## src/rtl/calc_req_issuer_if.sv

```systemverilog
// Request/response bus of the calculator request issuer: one request port in,
// one result strobe out. The issuer uses the slave modport, its client the master.
interface calc_req_issuer_if;
  logic        req_valid;
  logic        req_ready;
  logic [1:0]  req_chan;
  logic [3:0]  req_cmd;
  logic [31:0] req_op1;
  logic [31:0] req_op2;

  logic        rsp_valid;
  logic [1:0]  rsp_chan;
  logic [1:0]  rsp_code;
  logic [31:0] rsp_data;
  logic        rsp_timeout;

  modport master (
    output req_valid, req_chan, req_cmd, req_op1, req_op2,
    input  req_ready, rsp_valid, rsp_chan, rsp_code, rsp_data, rsp_timeout
  );

  modport slave (
    input  req_valid, req_chan, req_cmd, req_op1, req_op2,
    output req_ready, rsp_valid, rsp_chan, rsp_code, rsp_data, rsp_timeout
  );
endinterface

```

## src/rtl/calc_req_issuer.sv

```systemverilog
// Four independent channel FSMs issue cmd/op1 then op2 to the calculator and report
// captured results lowest-channel-first. Define CALC_ISSUER_TIMEOUT_EN for the WAIT timeout.
module calc_req_issuer #(
  parameter int unsigned TIMEOUT = 16
) (
  input  logic             c_clk,
  input  logic             reset,
  calc_req_issuer_if.slave bus,
  output logic [3:0]       req1_cmd_out,
  output logic [3:0]       req2_cmd_out,
  output logic [3:0]       req3_cmd_out,
  output logic [3:0]       req4_cmd_out,
  output logic [31:0]      req1_data_out,
  output logic [31:0]      req2_data_out,
  output logic [31:0]      req3_data_out,
  output logic [31:0]      req4_data_out,
  input  logic [1:0]       out_resp1,
  input  logic [1:0]       out_resp2,
  input  logic [1:0]       out_resp3,
  input  logic [1:0]       out_resp4,
  input  logic [31:0]      out_data1,
  input  logic [31:0]      out_data2,
  input  logic [31:0]      out_data3,
  input  logic [31:0]      out_data4
);

  localparam int N_CH = 4;

  typedef enum logic [2:0] {IDLE, OP1, OP2, WAIT, DONE} ch_state_e;

  if (TIMEOUT < 2 || TIMEOUT > 255) begin : g_bad_timeout
    $error("calc_req_issuer: TIMEOUT must lie in 2..255");
  end

  ch_state_e       state     [N_CH];
  ch_state_e       state_nxt [N_CH];
  logic [3:0]      cmd_q     [N_CH];
  logic [31:0]     op1_q     [N_CH];
  logic [31:0]     op2_q     [N_CH];
  logic [1:0]      code_q    [N_CH];
  logic [31:0]     data_q    [N_CH];
  logic [1:0]      resp_in   [N_CH];
  logic [31:0]     rdata_in  [N_CH];
  logic [3:0]      cmd_out   [N_CH];
  logic [31:0]     data_out  [N_CH];
  logic [N_CH-1:0] load;
  logic [N_CH-1:0] capture;
  logic            sel_valid;
  logic [1:0]      sel;
`ifdef CALC_ISSUER_TIMEOUT_EN
  logic [7:0]      wait_cnt  [N_CH];
  logic [N_CH-1:0] expire;
  logic [N_CH-1:0] tmo_q;
`endif

  assign resp_in[0]  = out_resp1;
  assign resp_in[1]  = out_resp2;
  assign resp_in[2]  = out_resp3;
  assign resp_in[3]  = out_resp4;
  assign rdata_in[0] = out_data1;
  assign rdata_in[1] = out_data2;
  assign rdata_in[2] = out_data3;
  assign rdata_in[3] = out_data4;

  assign req1_cmd_out  = cmd_out[0];
  assign req2_cmd_out  = cmd_out[1];
  assign req3_cmd_out  = cmd_out[2];
  assign req4_cmd_out  = cmd_out[3];
  assign req1_data_out = data_out[0];
  assign req2_data_out = data_out[1];
  assign req3_data_out = data_out[2];
  assign req4_data_out = data_out[3];

  assign bus.req_ready = (state[bus.req_chan] == IDLE);

  always_comb begin
    // NOTE: every signal written here gets a default first, so no path infers a latch.
    sel_valid = 1'b0;
    sel       = 2'd0;
    // Scan downwards so the lowest-index DONE channel wins the report slot.
    for (int i = N_CH - 1; i >= 0; i--) begin
      if (state[i] == DONE) begin
        sel_valid = 1'b1;
        sel       = 2'(i);
      end
    end

    for (int i = 0; i < N_CH; i++) begin
      state_nxt[i] = state[i];
      load[i]      = 1'b0;
      capture[i]   = 1'b0;
`ifdef CALC_ISSUER_TIMEOUT_EN
      expire[i]    = 1'b0;
`endif
      cmd_out[i]   = 4'd0;
      data_out[i]  = 32'd0;
      case (state[i])
        IDLE: begin
          if (bus.req_valid && bus.req_chan == 2'(i)) begin
            load[i]      = 1'b1;
            state_nxt[i] = OP1;
          end
        end
        OP1: begin
          cmd_out[i]   = cmd_q[i];
          data_out[i]  = op1_q[i];
          state_nxt[i] = OP2;
        end
        OP2: begin
          data_out[i]  = op2_q[i];
          state_nxt[i] = WAIT;
        end
        WAIT: begin
          // A real response on the final counted cycle still beats the timeout.
          if (resp_in[i] != 2'b00) begin
            capture[i]   = 1'b1;
            state_nxt[i] = DONE;
          end
`ifdef CALC_ISSUER_TIMEOUT_EN
          else if (wait_cnt[i] == 8'(TIMEOUT)) begin
            expire[i]    = 1'b1;
            state_nxt[i] = DONE;
          end
`endif
        end
        DONE: begin
          if (sel_valid && sel == 2'(i)) state_nxt[i] = IDLE;
        end
        default: state_nxt[i] = IDLE;
      endcase
    end
  end

  assign bus.rsp_valid   = sel_valid;
  assign bus.rsp_chan    = sel;
  assign bus.rsp_code    = sel_valid ? code_q[sel] : 2'd0;
  assign bus.rsp_data    = sel_valid ? data_q[sel] : 32'd0;
`ifdef CALC_ISSUER_TIMEOUT_EN
  assign bus.rsp_timeout = sel_valid ? tmo_q[sel] : 1'b0;
`else
  assign bus.rsp_timeout = 1'b0;
`endif

  // NOTE: state uses <= so every channel updates from the same pre-edge values.
  always_ff @(posedge c_clk) begin
    if (reset) begin
      // NOTE: the small operand/result arrays are reset too, so nothing stale survives reset.
      for (int i = 0; i < N_CH; i++) begin
        state[i]    <= IDLE;
        cmd_q[i]    <= 4'd0;
        op1_q[i]    <= 32'd0;
        op2_q[i]    <= 32'd0;
        code_q[i]   <= 2'd0;
        data_q[i]   <= 32'd0;
`ifdef CALC_ISSUER_TIMEOUT_EN
        wait_cnt[i] <= 8'd0;
        tmo_q[i]    <= 1'b0;
`endif
      end
    end else begin
      for (int i = 0; i < N_CH; i++) begin
        state[i] <= state_nxt[i];
        if (load[i]) begin
          cmd_q[i] <= bus.req_cmd;
          op1_q[i] <= bus.req_op1;
          op2_q[i] <= bus.req_op2;
        end
        if (capture[i]) begin
          code_q[i] <= resp_in[i];
          data_q[i] <= rdata_in[i];
`ifdef CALC_ISSUER_TIMEOUT_EN
          tmo_q[i]  <= 1'b0;
`endif
        end
`ifdef CALC_ISSUER_TIMEOUT_EN
        else if (expire[i]) begin
          code_q[i] <= 2'd0;
          data_q[i] <= 32'd0;
          tmo_q[i]  <= 1'b1;
        end
        // The first WAIT cycle counts as 1.
        if (state[i] == OP2) wait_cnt[i] <= 8'd1;
        else if (state[i] == WAIT) wait_cnt[i] <= wait_cnt[i] + 8'd1;
`endif
      end
    end
  end

endmodule

```

## src/flat_wrapper.sv

```systemverilog
// flat-port wrapper written by rule: the top's interface ports become plain ports
module calc_req_issuer_flat 
#(
  parameter int unsigned TIMEOUT = 16
)
  (c_clk, reset, req1_cmd_out, req2_cmd_out, req3_cmd_out, req4_cmd_out, req1_data_out, req2_data_out, req3_data_out, req4_data_out, out_resp1, out_resp2, out_resp3, out_resp4, out_data1, out_data2, out_data3, out_data4, bus_req_valid, bus_req_chan, bus_req_cmd, bus_req_op1, bus_req_op2, bus_req_ready, bus_rsp_valid, bus_rsp_chan, bus_rsp_code, bus_rsp_data, bus_rsp_timeout);
  calc_req_issuer_if bus_i ();
  input  logic c_clk;
  input  logic reset;
  output logic [3:0] req1_cmd_out;
  output logic [3:0] req2_cmd_out;
  output logic [3:0] req3_cmd_out;
  output logic [3:0] req4_cmd_out;
  output logic [31:0] req1_data_out;
  output logic [31:0] req2_data_out;
  output logic [31:0] req3_data_out;
  output logic [31:0] req4_data_out;
  input  logic [1:0] out_resp1;
  input  logic [1:0] out_resp2;
  input  logic [1:0] out_resp3;
  input  logic [1:0] out_resp4;
  input  logic [31:0] out_data1;
  input  logic [31:0] out_data2;
  input  logic [31:0] out_data3;
  input  logic [31:0] out_data4;
  input wire logic [$bits(bus_i.req_valid)-1:0] bus_req_valid;
  input wire logic [$bits(bus_i.req_chan)-1:0] bus_req_chan;
  input wire logic [$bits(bus_i.req_cmd)-1:0] bus_req_cmd;
  input wire logic [$bits(bus_i.req_op1)-1:0] bus_req_op1;
  input wire logic [$bits(bus_i.req_op2)-1:0] bus_req_op2;
  output wire logic [$bits(bus_i.req_ready)-1:0] bus_req_ready;
  output wire logic [$bits(bus_i.rsp_valid)-1:0] bus_rsp_valid;
  output wire logic [$bits(bus_i.rsp_chan)-1:0] bus_rsp_chan;
  output wire logic [$bits(bus_i.rsp_code)-1:0] bus_rsp_code;
  output wire logic [$bits(bus_i.rsp_data)-1:0] bus_rsp_data;
  output wire logic [$bits(bus_i.rsp_timeout)-1:0] bus_rsp_timeout;
  assign bus_i.req_valid = bus_req_valid;
  assign bus_i.req_chan = bus_req_chan;
  assign bus_i.req_cmd = bus_req_cmd;
  assign bus_i.req_op1 = bus_req_op1;
  assign bus_i.req_op2 = bus_req_op2;
  assign bus_req_ready = bus_i.req_ready;
  assign bus_rsp_valid = bus_i.rsp_valid;
  assign bus_rsp_chan = bus_i.rsp_chan;
  assign bus_rsp_code = bus_i.rsp_code;
  assign bus_rsp_data = bus_i.rsp_data;
  assign bus_rsp_timeout = bus_i.rsp_timeout;
  calc_req_issuer #(.TIMEOUT(TIMEOUT)) u_core (.c_clk(c_clk), .reset(reset), .bus(bus_i), .req1_cmd_out(req1_cmd_out), .req2_cmd_out(req2_cmd_out), .req3_cmd_out(req3_cmd_out), .req4_cmd_out(req4_cmd_out), .req1_data_out(req1_data_out), .req2_data_out(req2_data_out), .req3_data_out(req3_data_out), .req4_data_out(req4_data_out), .out_resp1(out_resp1), .out_resp2(out_resp2), .out_resp3(out_resp3), .out_resp4(out_resp4), .out_data1(out_data1), .out_data2(out_data2), .out_data3(out_data3), .out_data4(out_data4));
endmodule
```

## config.mk

```make
export PLATFORM = ihp-sg13g2
export DESIGN_NAME = calc_req_issuer_flat
export DESIGN_NICKNAME = d
export VERILOG_FILES = /design/src/rtl/calc_req_issuer_if.sv /design/src/rtl/calc_req_issuer.sv /design/src/flat_wrapper.sv
export SDC_FILE = /design/constraint.sdc
export NUM_CORES = 1
export LEC_CHECK = 0
export BUFFER_PORTS_ARGS = -buffer_cell sg13g2_buf_4
export CAP_MARGIN = 10
export CORE_MARGIN = 22
export CORE_UTILIZATION = 40
export CTS_CLUSTER_SIZE = 7
export DETAILED_ROUTE_END_ITERATION = 10
export PLACE_DENSITY = 0.72
export SYNTH_ARGS = -nofsm -noshare
export SYNTH_HDL_FRONTEND = slang
export SYNTH_SLANG_ARGS = --single-unit
```

## constraint.sdc

```tcl
create_clock -name c_clk -period 1.3 [get_ports c_clk]
set_input_delay 0 -clock c_clk [delete_from_list [all_inputs] [get_ports c_clk]]
set_output_delay 0 -clock c_clk [all_outputs]
set_load 0.005 [all_outputs]
```

==> results by group, run 1 <==
Worst setup path
  • End of the worst register-to-register path: u_core.op1_q[2][4]
  • R2R cell count: 9
  • Reg2Reg Setup Slack: -0.01 ns
  • Critical path arrival: 1.43 ns
  • CP startpoint: u_core.state[3][0]
  • CP Capture Type: primary output
  • Worst setup SP type: register
  • Critical Path End: bus_rsp_data[29]
  • Critical Path RT: 1.30 ns
  • Setup CP Type: reg -> out
  • Max FO, Critical Path: 6
  • Worst R2R Start: u_core.state[2][1]

Timing
  • Fin Clk Skew: 0.0119 ns
  • Number of max-fanout violations in the final report: 1
  • Final Hold Fails: 0
  • Least-Margin Pin Slew: 0.273 ns
  • RSZ-0062 raised after global routing: true
  • Setup violations, final: 37
  • Slew Limit Fails: 0
  • Slew margin rel.: 89.1%
  • Worst Setup Slack, final: -0.133 ns
  • FMAX: 698 MHz
  • WHS: 0.222 ns
  • Post-route minimum period: 1.43 ns
  • Part of the cycle the worst path needs: 110%

Floorplanning
  • Die Wd: 358 um
  • Core Rows: 82
  • Area of the die: 128000 um2
  • Initial core utilization: 40.5%
  • # Taps: 0
  • CORE AREA: 97000 um2
  • IO Pins: 392
  • Die height: 358 um

Cells and area
  • Most frequent cells in the layout: nand2_1, tiehi, dfrbpq_1, buf_4, a21oi_1
  • Final net count: 3980
  • Area Overhead vs Synth: 52.0%
  • Final std cells w/o fill: 3773
  • # diodes: 0
  • Share of layout cells above drive strength 1: 25.0%
  • Design Area, Final: 59800 um2
  • Commonest non-fill, non-tap cell in the layout: nand2_1

Global route
  • Largest net degree at the start of global routing: 17
  • Tot GR Track Use: 11.0%
  • Overflow after GRT: 0
  • Initial antenna violation count: 0
  • Vias in the first global route: 21289
  • First-pass GRT wire length: 161000 um

Flow run
  • Maximum Capacitance Violations: 0

Route
  • Drt first-iter violations: 1235
  • Vias per inst: 5.59
  • # DRC: 0
  • DR vias: 21082
  • DR pass1 iterations: 4
  • Final wirelength: 113000 um
  • Wire per inst: 30.1 um
  • Antenna-violating nets left: 0

Yosys
  • Yosys top cell by area: dfrbpq_1
  • Dominant synthesized flop cell: dfrbpq_1
  • Leading post-synthesis cells by cell area: dfrbpq_1, nand2_1, a21oi_1
  • Cell Area, Synth: 39300 um2
  • Sequential-to-total area share from yosys stat: 52.3%
  • Synthesized flop and latch total: 420
  • Area share of the largest cell type after synthesis: 52.3%
  • Post-synthesis cell type count: 35
  • Cells after synthesis: 2447
  • Mapped Avg Cell Area: 16.1 um2
  • Synthesis Warnings: 1

Clocking
  • Cts bufs inserted: 77
  • Clock root cell: buf_16
  • Longest Clk Path Bufs: 3
  • Clock sinks: 420
  • CTS H-Tree Depth: 4
  • Worst-Skew Late Latency: 0.33 ns
  • CTS tree: built
  • Clk pin slew, worst setup/hold paths: 0.02 ns

Place
  • Placer congestion estimate: 0.581
  • Placed insts: 3390
  • Placed instance area: 48300 um2
  • Dpl hpwl: 81400 um
  • PortBufs: 390

Pwr
  • Switching power of the nets: 5890 uW
  • Pleak: 2.92 uW
  • Internal power: 28700 uW
  • Cell Pwr Density: 579 nW/um2
  • Flop pwr share: 52.2%
  • Peak supply drop: 10.7 mV
  • Clock group share of total power: 38.7%
  • Sw Ratio: 17.0%
  • Combinational Power Share: 9.1%

Status
  • Outcome: finished with violations
  • Failing checks: max-fanout violations, negative setup slack

Worst hold path
  • Worst hold start: out_data2[21]
  • Worst hold path type: in -> reg
==> registers in the layout (all words and copies together) (netlist names) <==
register and count:
u_core.data_q 128, u_core.state 12, u_core.code_q 8, u_core.cmd_q 16, u_core.op1_q 128, u_core.op2_q 128
==> routing by layer <==
metal / track usage (%) / wire, um / vias up / part of all wire, %
Metal3: 19.6 / 54100 / 612 / 48
Metal2: 25.1 / 55400 / 9804 / 49
Metal5: 0 / 58 / - / 0.051
Metal4: 0.0629 / 3840 / 14 / 3.4
Metal1: - / - / 10652 / -
==> worst min path at each step <==
stage,to,slack [ns],depth (start not counted)
final,u_core.data_q[1][21],0.22,4
after CTS,u_core.data_q[1][21],0.15,4
after global routing,u_core.data_q[1][19],0.15,4
after detailed placement,u_core.data_q[0][26],0.17,3
after floorplan,u_core.op2_q[1][10],0.1,2
after global placement,u_core.data_q[2][7],0.17,3
==> through the flow <==
stage | setup TNS [ns] | util (%) | power [uW] | setup slack (ns)
6_report | -1.64 | 61.6 | 34600 | -0.133
5_1_grt | -23.03 | 61.6 | 35400 | -0.267
2_1_floorplan | 0 | - | 19300 | 0.226
3_5_place_dp | -0.123 | 49.8 | 20100 | -0.0233
3_3_place_gp | 0 | 49.7 | 20100 | 0.0798
4_1_cts | -2.69 | 58.4 | 34100 | -0.110
==> Yosys cell counts, types with 2 or more instances <==
master / n
a221oi_1: 36
dfrbpq_1: 420
a22oi_1: 131
buf_16: 15
a21o_1: 2
nor3_1: 10
buf_2: 57
buf_1: 54
nor4_1: 4
nand3_1: 3
nor2b_1: 2
and3_1: 36
and2_1: 52
nor2_1: 17
buf_8: 37
buf_4: 65
nand2_2: 22
o21ai_1: 73
a21oi_1: 372
a21oi_2: 40
nor4_2: 2
nor2_2: 3
or2_1: 6
nand2_1: 767
nor3_2: 3
inv_1: 138
nand2b_1: 72
==> worst max-delay path, cell delays in order (launching register included) <==
cell and delay, ns:
dfrbpq_2 0.19, nor2_2 0.11, buf_8 0.12, buf_16 0.07, and3_1 0.12, a221oi_1 0.13, o21ai_1 0.19, buf_4 0.15
==> cells by family after synthesis <==
| family | share of synthesized area, % |
|---|---|
| simple gates | 20.2 |
| compound gates | 16.8 |
| flops | 52.3 |
| buf+inv | 10.6 |
| other cells | 0.0369 |
| mux | 0.0969 |
==> area by class of cell <==
type | count | area (um2)
Tie cell | 421 | 3060
Multi-Input combinational cell | 1659 | 15000
Clock buffer | 81 | 3670
Fill cell | 4666 | 37200
Sequential cell | 420 | 20600
Timing Repair Buffer | 1054 | 16600
Inverter | 138 | 831
==> power groups by stage <==
stage,Clock [uW],Sequential [uW],Combinational (uW)
after floorplan,0,18200,1120
after global placement,0,18200,1930
after detailed placement,0,18200,1950
after CTS,13400,18100,2570
after global routing,13900,18100,3350
final,13400,18100,3130
==> repair_timing <==
action | 4_1_cts | 5_1_grt
resized for setup | 157 | 366
setup buffers | 41 | 58
pin swaps | 109 | 162
endpoints found under the setup margin | 189 | 327
hold buffers | 208 | 0
hold endpoints to repair | 416 | 0
Note: power is estimated with default switching activity, not from simulation.
==> run 2: changes to the inputs <==
- CORE_UTILIZATION: 40 -> 43
- PLACE_DENSITY: 0.72 -> 0.76
==> run 2 against run 1 <==
Compared with the run above: the flow still finishes with violations (max-fanout violations, negative setup slack); combinational power down 7.3%; highest routed layer unchanged; largest power group unchanged; largest cell class unchanged; sequential share of layout area grew 0.84 points; critical endpoint is now bus_rsp_data[12]; total power shrank 0.84%.
==> results by group, run 2 (synthesis results as in run 1) <==
Status
  • Outcome: finished with violations
  • Failing checks: max-fanout violations, negative setup slack

Cells and area
  • Design Area, Final: 58300 um2
  • Final net count: 3970
  • # diodes: 0
  • Top flop regs: u_core.data_q: 128 flops, u_core.op1_q: 128 flops, u_core.op2_q: 128 flops
  • Share of layout cells above drive strength 1: 23.2%
  • Commonest non-fill, non-tap cell in the layout: nand2_1
  • Area Overhead vs Synth: 48.4%
  • Most frequent cells in the layout: nand2_1, tiehi, dfrbpq_1, buf_4, a21oi_1

Global route
  • Largest net degree at the start of global routing: 17
  • Overflow after GRT: 0
  • Initial antenna violation count: 0
  • Vias in the first global route: 21457
  • First-pass GRT wire length: 162000 um
  • Tot GR Track Use: 11.6%

Timing
  • Post-route minimum period: 1.46 ns
  • Fin Clk Skew: 0.0100 ns
  • Least-Margin Pin Slew: 0.296 ns
  • Part of the cycle the worst path needs: 112%
  • Slew Limit Fails: 0
  • Final Hold Fails: 0
  • Setup violations, final: 59
  • RSZ-0062 raised after global routing: true
  • Final setup TNS: -2.85 ns
  • Slew margin rel.: 88.2%
  • Worst Setup Slack, final: -0.157 ns
  • Number of max-fanout violations in the final report: 1
  • WHS: 0.236 ns
  • FMAX: 686 MHz

Floorplanning
  • # Taps: 0
  • Area of the die: 120000 um2
  • Die Wd: 346 um
  • IO Pins: 392
  • Die height: 346 um
  • CORE AREA: 90200 um2
  • Core Rows: 79
  • Initial core utilization: 43.6%

Place
  • Placer congestion estimate: 0.551
  • PortBufs: 390
  • DP Worst Slack: -0.0399 ns
  • Dpl hpwl: 80100 um
  • Placed instance area: 47900 um2

Worst hold path
  • Worst hold start: out_data1[20]
  • Min-Delay Endpoint: u_core.data_q[0][20]
  • Hold path cells: 4
  • Worst hold path type: in -> reg

Clocking
  • Cts bufs inserted: 77
  • CTS tree: built
  • Worst-Skew Late Latency: 0.32 ns
  • Clock sinks: 420
  • Clk pin slew, worst setup/hold paths: 0.02 ns
  • CTS H-Tree Depth: 4
  • Longest Clk Path Bufs: 3
  • Clock root cell: buf_16

Route
  • DR pass1 iterations: 5
  • # DRC: 0
  • Final wirelength: 112000 um
  • Antenna-violating nets left: 0
  • DR vias: 21483
  • Drt first-iter violations: 1610
  • Vias per inst: 5.71
  • Wire per inst: 29.8 um

Worst setup path
  • CP Capture Type: primary output
  • Critical Path RT: 1.30 ns
  • Max FO, Critical Path: 6
  • R2R cell count: 10
  • End of the worst register-to-register path: u_core.op1_q[2][6]
  • Worst setup SP type: register
  • Worst R2R Start: u_core.state[2][0]
  • Critical path arrival: 1.46 ns
  • Setup CP Type: reg -> out
  • Reg2Reg Setup Slack: -0.02 ns

Flow run
  • Maximum Capacitance Violations: 0

Pwr
  • Cell Pwr Density: 588 nW/um2
  • Peak supply drop: 21.0 mV
  • Power Total: 34300 uW
  • Pleak: 2.54 uW
-- run 2: worst max-delay path, cell delays in order, from the launching register on --
cell and delay [ns]:
dfrbpq_2 0.19, nor2_2 0.13, nand2_2 0.13, buf_8 0.12
buf_4 0.07, buf_8 0.07, a221oi_1 0.20, o21ai_1 0.12
buf_4 0.10
-- run 2: where the power goes --
group	internal, uW	switching (uW)	total (uW)
Sequential	18000	121	18100
Clock	9040	4300	13300
Combinational	1530	1370	2900
Total	28500	5790	34300
-- run 2: layer usage --
metal / routed length [um] / GRT usage [%] / share of wire (%)
Metal2: 59200 / 29.7 / 53
Metal4: 6910 / 0.610 / 6.2
Metal5: 27 / 0 / 0.024
Metal3: 46100 / 17.4 / 41
-- run 2: how the worst max path moves through the flow --
stage / from / to / slack [ns] / cells after the start
CTS: u_core.state[2][1] / bus_rsp_data[12] / -0.15 / 7
finish: u_core.state[2][1] / bus_rsp_data[12] / -0.16 / 8
global route: u_core.state[2][1] / bus_rsp_data[0] / -0.28 / 6
global placement: u_core.state[1][0] / req2_data_out[23] / -0.04 / 7
floorplan: u_core.state[2][0] / u_core.op1_q[2][13] / 0.23 / 9
detailed placement: u_core.state[1][0] / req2_data_out[23] / -0.04 / 7
-- run 2: timing repair --
action                                  4_1_cts  5_1_grt
gates resized for setup                     209      196
setup buffers                                57       46
endpoints found under the setup margin      181      425
hold buffers                                208        0
endpoints found under the hold margin       416        0
pin swaps                                    82      138
-- run 2: area by class of cell --
class                      count  area [um2]
fill                        4176       31800
sequential                   420       20600
timing repair buffer        1044       15400
multi-input combinational   1659       14800
clock buffer                  81        3670
tie                          421        3060
inverter                     138         811
-- run 2: through the flow --
| stage | utilization [%] | instances |
|---|---|---|
| floorplan | - | 2866 |
| CTS | 62.9 | 3723 |
| finish | 64.7 | 3763 |
| global route | 64.7 | 3763 |
| detailed placement | 53.2 | 3379 |
| global placement | 53.2 | 3379 |
==> run 3: changes to the inputs <==
- BUFFER_PORTS_ARGS: -buffer_cell sg13g2_buf_4 -> -buffer_cell sg13g2_buf_1
- RECOVER_POWER: default -> 25
==> run 3 against run 2 <==
Compared with the run above: the flow still finishes with violations (max-fanout violations, negative setup slack); sequential share of layout area is 2.0 points higher; clock skew is 0.017 ns higher; wire length is 0.24% lower; die area stayed put; clock power hardly changed; register-to-register slack better by 0.03 ns; cell count is 0.29% lower; critical path depth is 1 lower; setup slack worse by 0.0039 ns; utilization is 3.4 points lower; sequential power hardly changed; critical endpoint is now bus_rsp_data[31]; highest routed layer unchanged.
==> results by group, run 3 (synthesis results as in run 1) <==
Floorplanning
  • Area of the die: 120000 um2
  • Core Rows: 79
  • Die Wd: 346 um
  • Initial core utilization: 43.6%
  • # Taps: 0
  • IO Pins: 392
  • Die height: 346 um
  • CORE AREA: 90200 um2

Cells and area
  • # diodes: 0
  • Top flop regs: u_core.data_q: 128 flops, u_core.op1_q: 128 flops, u_core.op2_q: 128 flops
  • Final net count: 3959
  • Share of layout cells above drive strength 1: 15.7%
  • Commonest non-fill, non-tap cell in the layout: nand2_1
  • Area Overhead vs Synth: 40.6%
  • Most frequent cells in the layout: nand2_1, buf_1, tiehi, dfrbpq_1, a21oi_1

Route
  • Final wirelength: 112000 um
  • DR pass1 iterations: 5
  • Wire per inst: 29.9 um
  • Drt first-iter violations: 1620
  • Antenna-violating nets left: 0
  • Vias per inst: 5.76
  • DR vias: 21623
  • # DRC: 0

Global route
  • Overflow after GRT: 0
  • First-pass GRT wire length: 161000 um
  • Initial antenna violation count: 0
  • Tot GR Track Use: 11.6%
  • Vias in the first global route: 21379
  • Largest net degree at the start of global routing: 17

Clocking
  • Clk pin slew, worst setup/hold paths: 0.02 ns
  • Cts bufs inserted: 77
  • Clock sinks: 420
  • CTS H-Tree Depth: 4
  • Clock root cell: buf_16
  • Longest Clk Path Bufs: 3
  • CTS tree: built
  • Worst-Skew Late Latency: 0.34 ns

Flow run
  • Maximum Capacitance Violations: 0

Timing
  • Least-Margin Pin Slew: 0.506 ns
  • Final setup TNS: -2.75 ns
  • RSZ-0062 raised after global routing: true
  • Part of the cycle the worst path needs: 112%
  • Number of max-fanout violations in the final report: 1
  • Slew margin rel.: 79.8%
  • Post-route minimum period: 1.46 ns
  • Setup violations, final: 50
  • FMAX: 685 MHz
  • Fin Clk Skew: 0.0273 ns
  • Slew Limit Fails: 0
  • Final Hold Fails: 0
  • Worst Setup Slack, final: -0.161 ns
  • WHS: 0.0733 ns

Worst setup path
  • Worst setup SP type: register
  • CP bufs+invs: 3
  • Critical Path RT: 1.30 ns
  • Critical path arrival: 1.46 ns
  • Cell mode on critical path: buf_2
  • Reg2Reg Setup Slack: 0.01 ns
  • CP Capture Type: primary output
  • Max FO, Critical Path: 7
  • Setup CP Type: reg -> out
  • Crit path max-delay cell type: o21ai_1
  • End of the worst register-to-register path: u_core.op1_q[2][30]
  • Crit path max-delay family: buffers and inverters
  • Worst R2R Start: u_core.state[2][0]
  • CP max stage delay: 0.22 ns
  • Crit-path cells: nor2_2, buf_8, buf_2, and3_1, a221oi_1, o21ai_1, buf_2
  • R2R cell count: 9

Pwr
  • Pleak: 2.65 uW
  • Internal power: 28300 uW
  • Combinational Power Share: 7.6%
  • Peak supply drop: 33.6 mV
  • Switching power of the nets: 5760 uW
  • Clock group share of total power: 39.3%
  • Cell Pwr Density: 616 nW/um2
  • Flop pwr share: 53.1%
  • Sw Ratio: 16.9%

Status
  • Outcome: finished with violations
  • Failing checks: max-fanout violations, negative setup slack

Worst hold path
  • Worst hold start: bus_req_valid
  • Worst hold path type: in -> reg
  • Min-Delay Endpoint: u_core.state[3][0]
  • Hold path cells: 5

Place
  • Placer congestion estimate: 0.552
  • Dpl hpwl: 78900 um
  • PortBufs: 390
-- run 3: cell count changes in the layout (fill, tap and decap cells not counted), moves of 13 or more --
| cell | before | now |
|---|---|---|
| buf_8 | 125 | 88 |
| buf_4 | 386 | 45 |
| buf_2 | 83 | 222 |
| nand2_2 | 49 | 27 |
| nand2_1 | 740 | 762 |
| inv_2 | 27 | 14 |
| buf_1 | 218 | 448 |
-- run 3: per-stage QoR --
| stage | instances | utilization [%] | setup slack, ns | instance area [um2] | power [uW] |
|---|---|---|---|---|---|
| 5_1_grt | 3752 | 61.3 | -0.343 | 55300 | 34800 |
| 3_3_place_gp | 3382 | 50.1 | -0.0584 | 45100 | 19800 |
| 2_1_floorplan | 2866 | - | 0.226 | 42400 | 19300 |
| 3_5_place_dp | 3382 | 50.1 | -0.0469 | 45100 | 19900 |
| 6_report | 3752 | 61.3 | -0.161 | 55300 | 34000 |
| 4_1_cts | 3723 | 59.5 | -0.122 | 53700 | 33700 |
-- run 3: power by group through the flow --
stage                     Combinational [uW]  Clock (uW)  Sequential [uW]
after floorplan                         1120           0            18200
after global placement                  1640           0            18200
after detailed placement                1660           0            18200
after CTS                               2280       13300            18100
after global routing                    2800       13900            18100
final                                   2590       13400            18100
-- run 3: cell type report --
cell class / instances / area [um2]
Clock buffer: 81 / 3670
Fill cell: 4350 / 34900
Inverter: 138 / 793
Multi-Input combinational cell: 1659 / 14700
Sequential cell: 420 / 20600
Tie cell: 421 / 3060
Timing Repair Buffer: 1033 / 12500
-- run 3: layer usage --
| layer | track usage [%] | routed length (um) |
|---|---|---|
| Metal2 | 28.3 | 55800 |
| Metal3 | 17.6 | 46700 |
| Metal4 | 1.81 | 9570 |
| Metal5 | 0 | 20 |
-- run 3: worst reg2reg max path, delay by kind of cell, from the launching register on --
family	cells	stage delay, ns
AOI/OAI and AO/OA	1	0.07
buffers and inverters	5	0.51
DFF	1	0.19
and+or+nand+nor	3	0.37
-- run 3: repair_timing --
| item | 4_1_cts | 5_1_grt |
|---|---|---|
| pin swaps | 97 | 114 |
| gates resized for setup | 211 | 277 |
| hold endpoints to repair | 415 | 0 |
| setup buffers | 56 | 37 |
| setup endpoints to repair | 190 | 429 |
| hold buffers | 205 | 0 |
| cloned | 0 | 0 |
-- run 3: how the worst max path moves through the flow --
stage / slack (ns) / from / cells past startpoint / to
global route: -0.34 / u_core.state[2][0] / 7 / bus_rsp_data[31]
detailed placement: -0.05 / u_core.state[3][1] / 7 / req4_data_out[18]
finish: -0.16 / u_core.state[3][1] / 7 / bus_rsp_data[31]
floorplan: 0.23 / u_core.state[2][0] / 9 / u_core.op1_q[2][13]
CTS: -0.12 / u_core.state[2][0] / 7 / bus_rsp_data[4]
global placement: -0.06 / u_core.state[3][1] / 7 / req4_data_out[7]
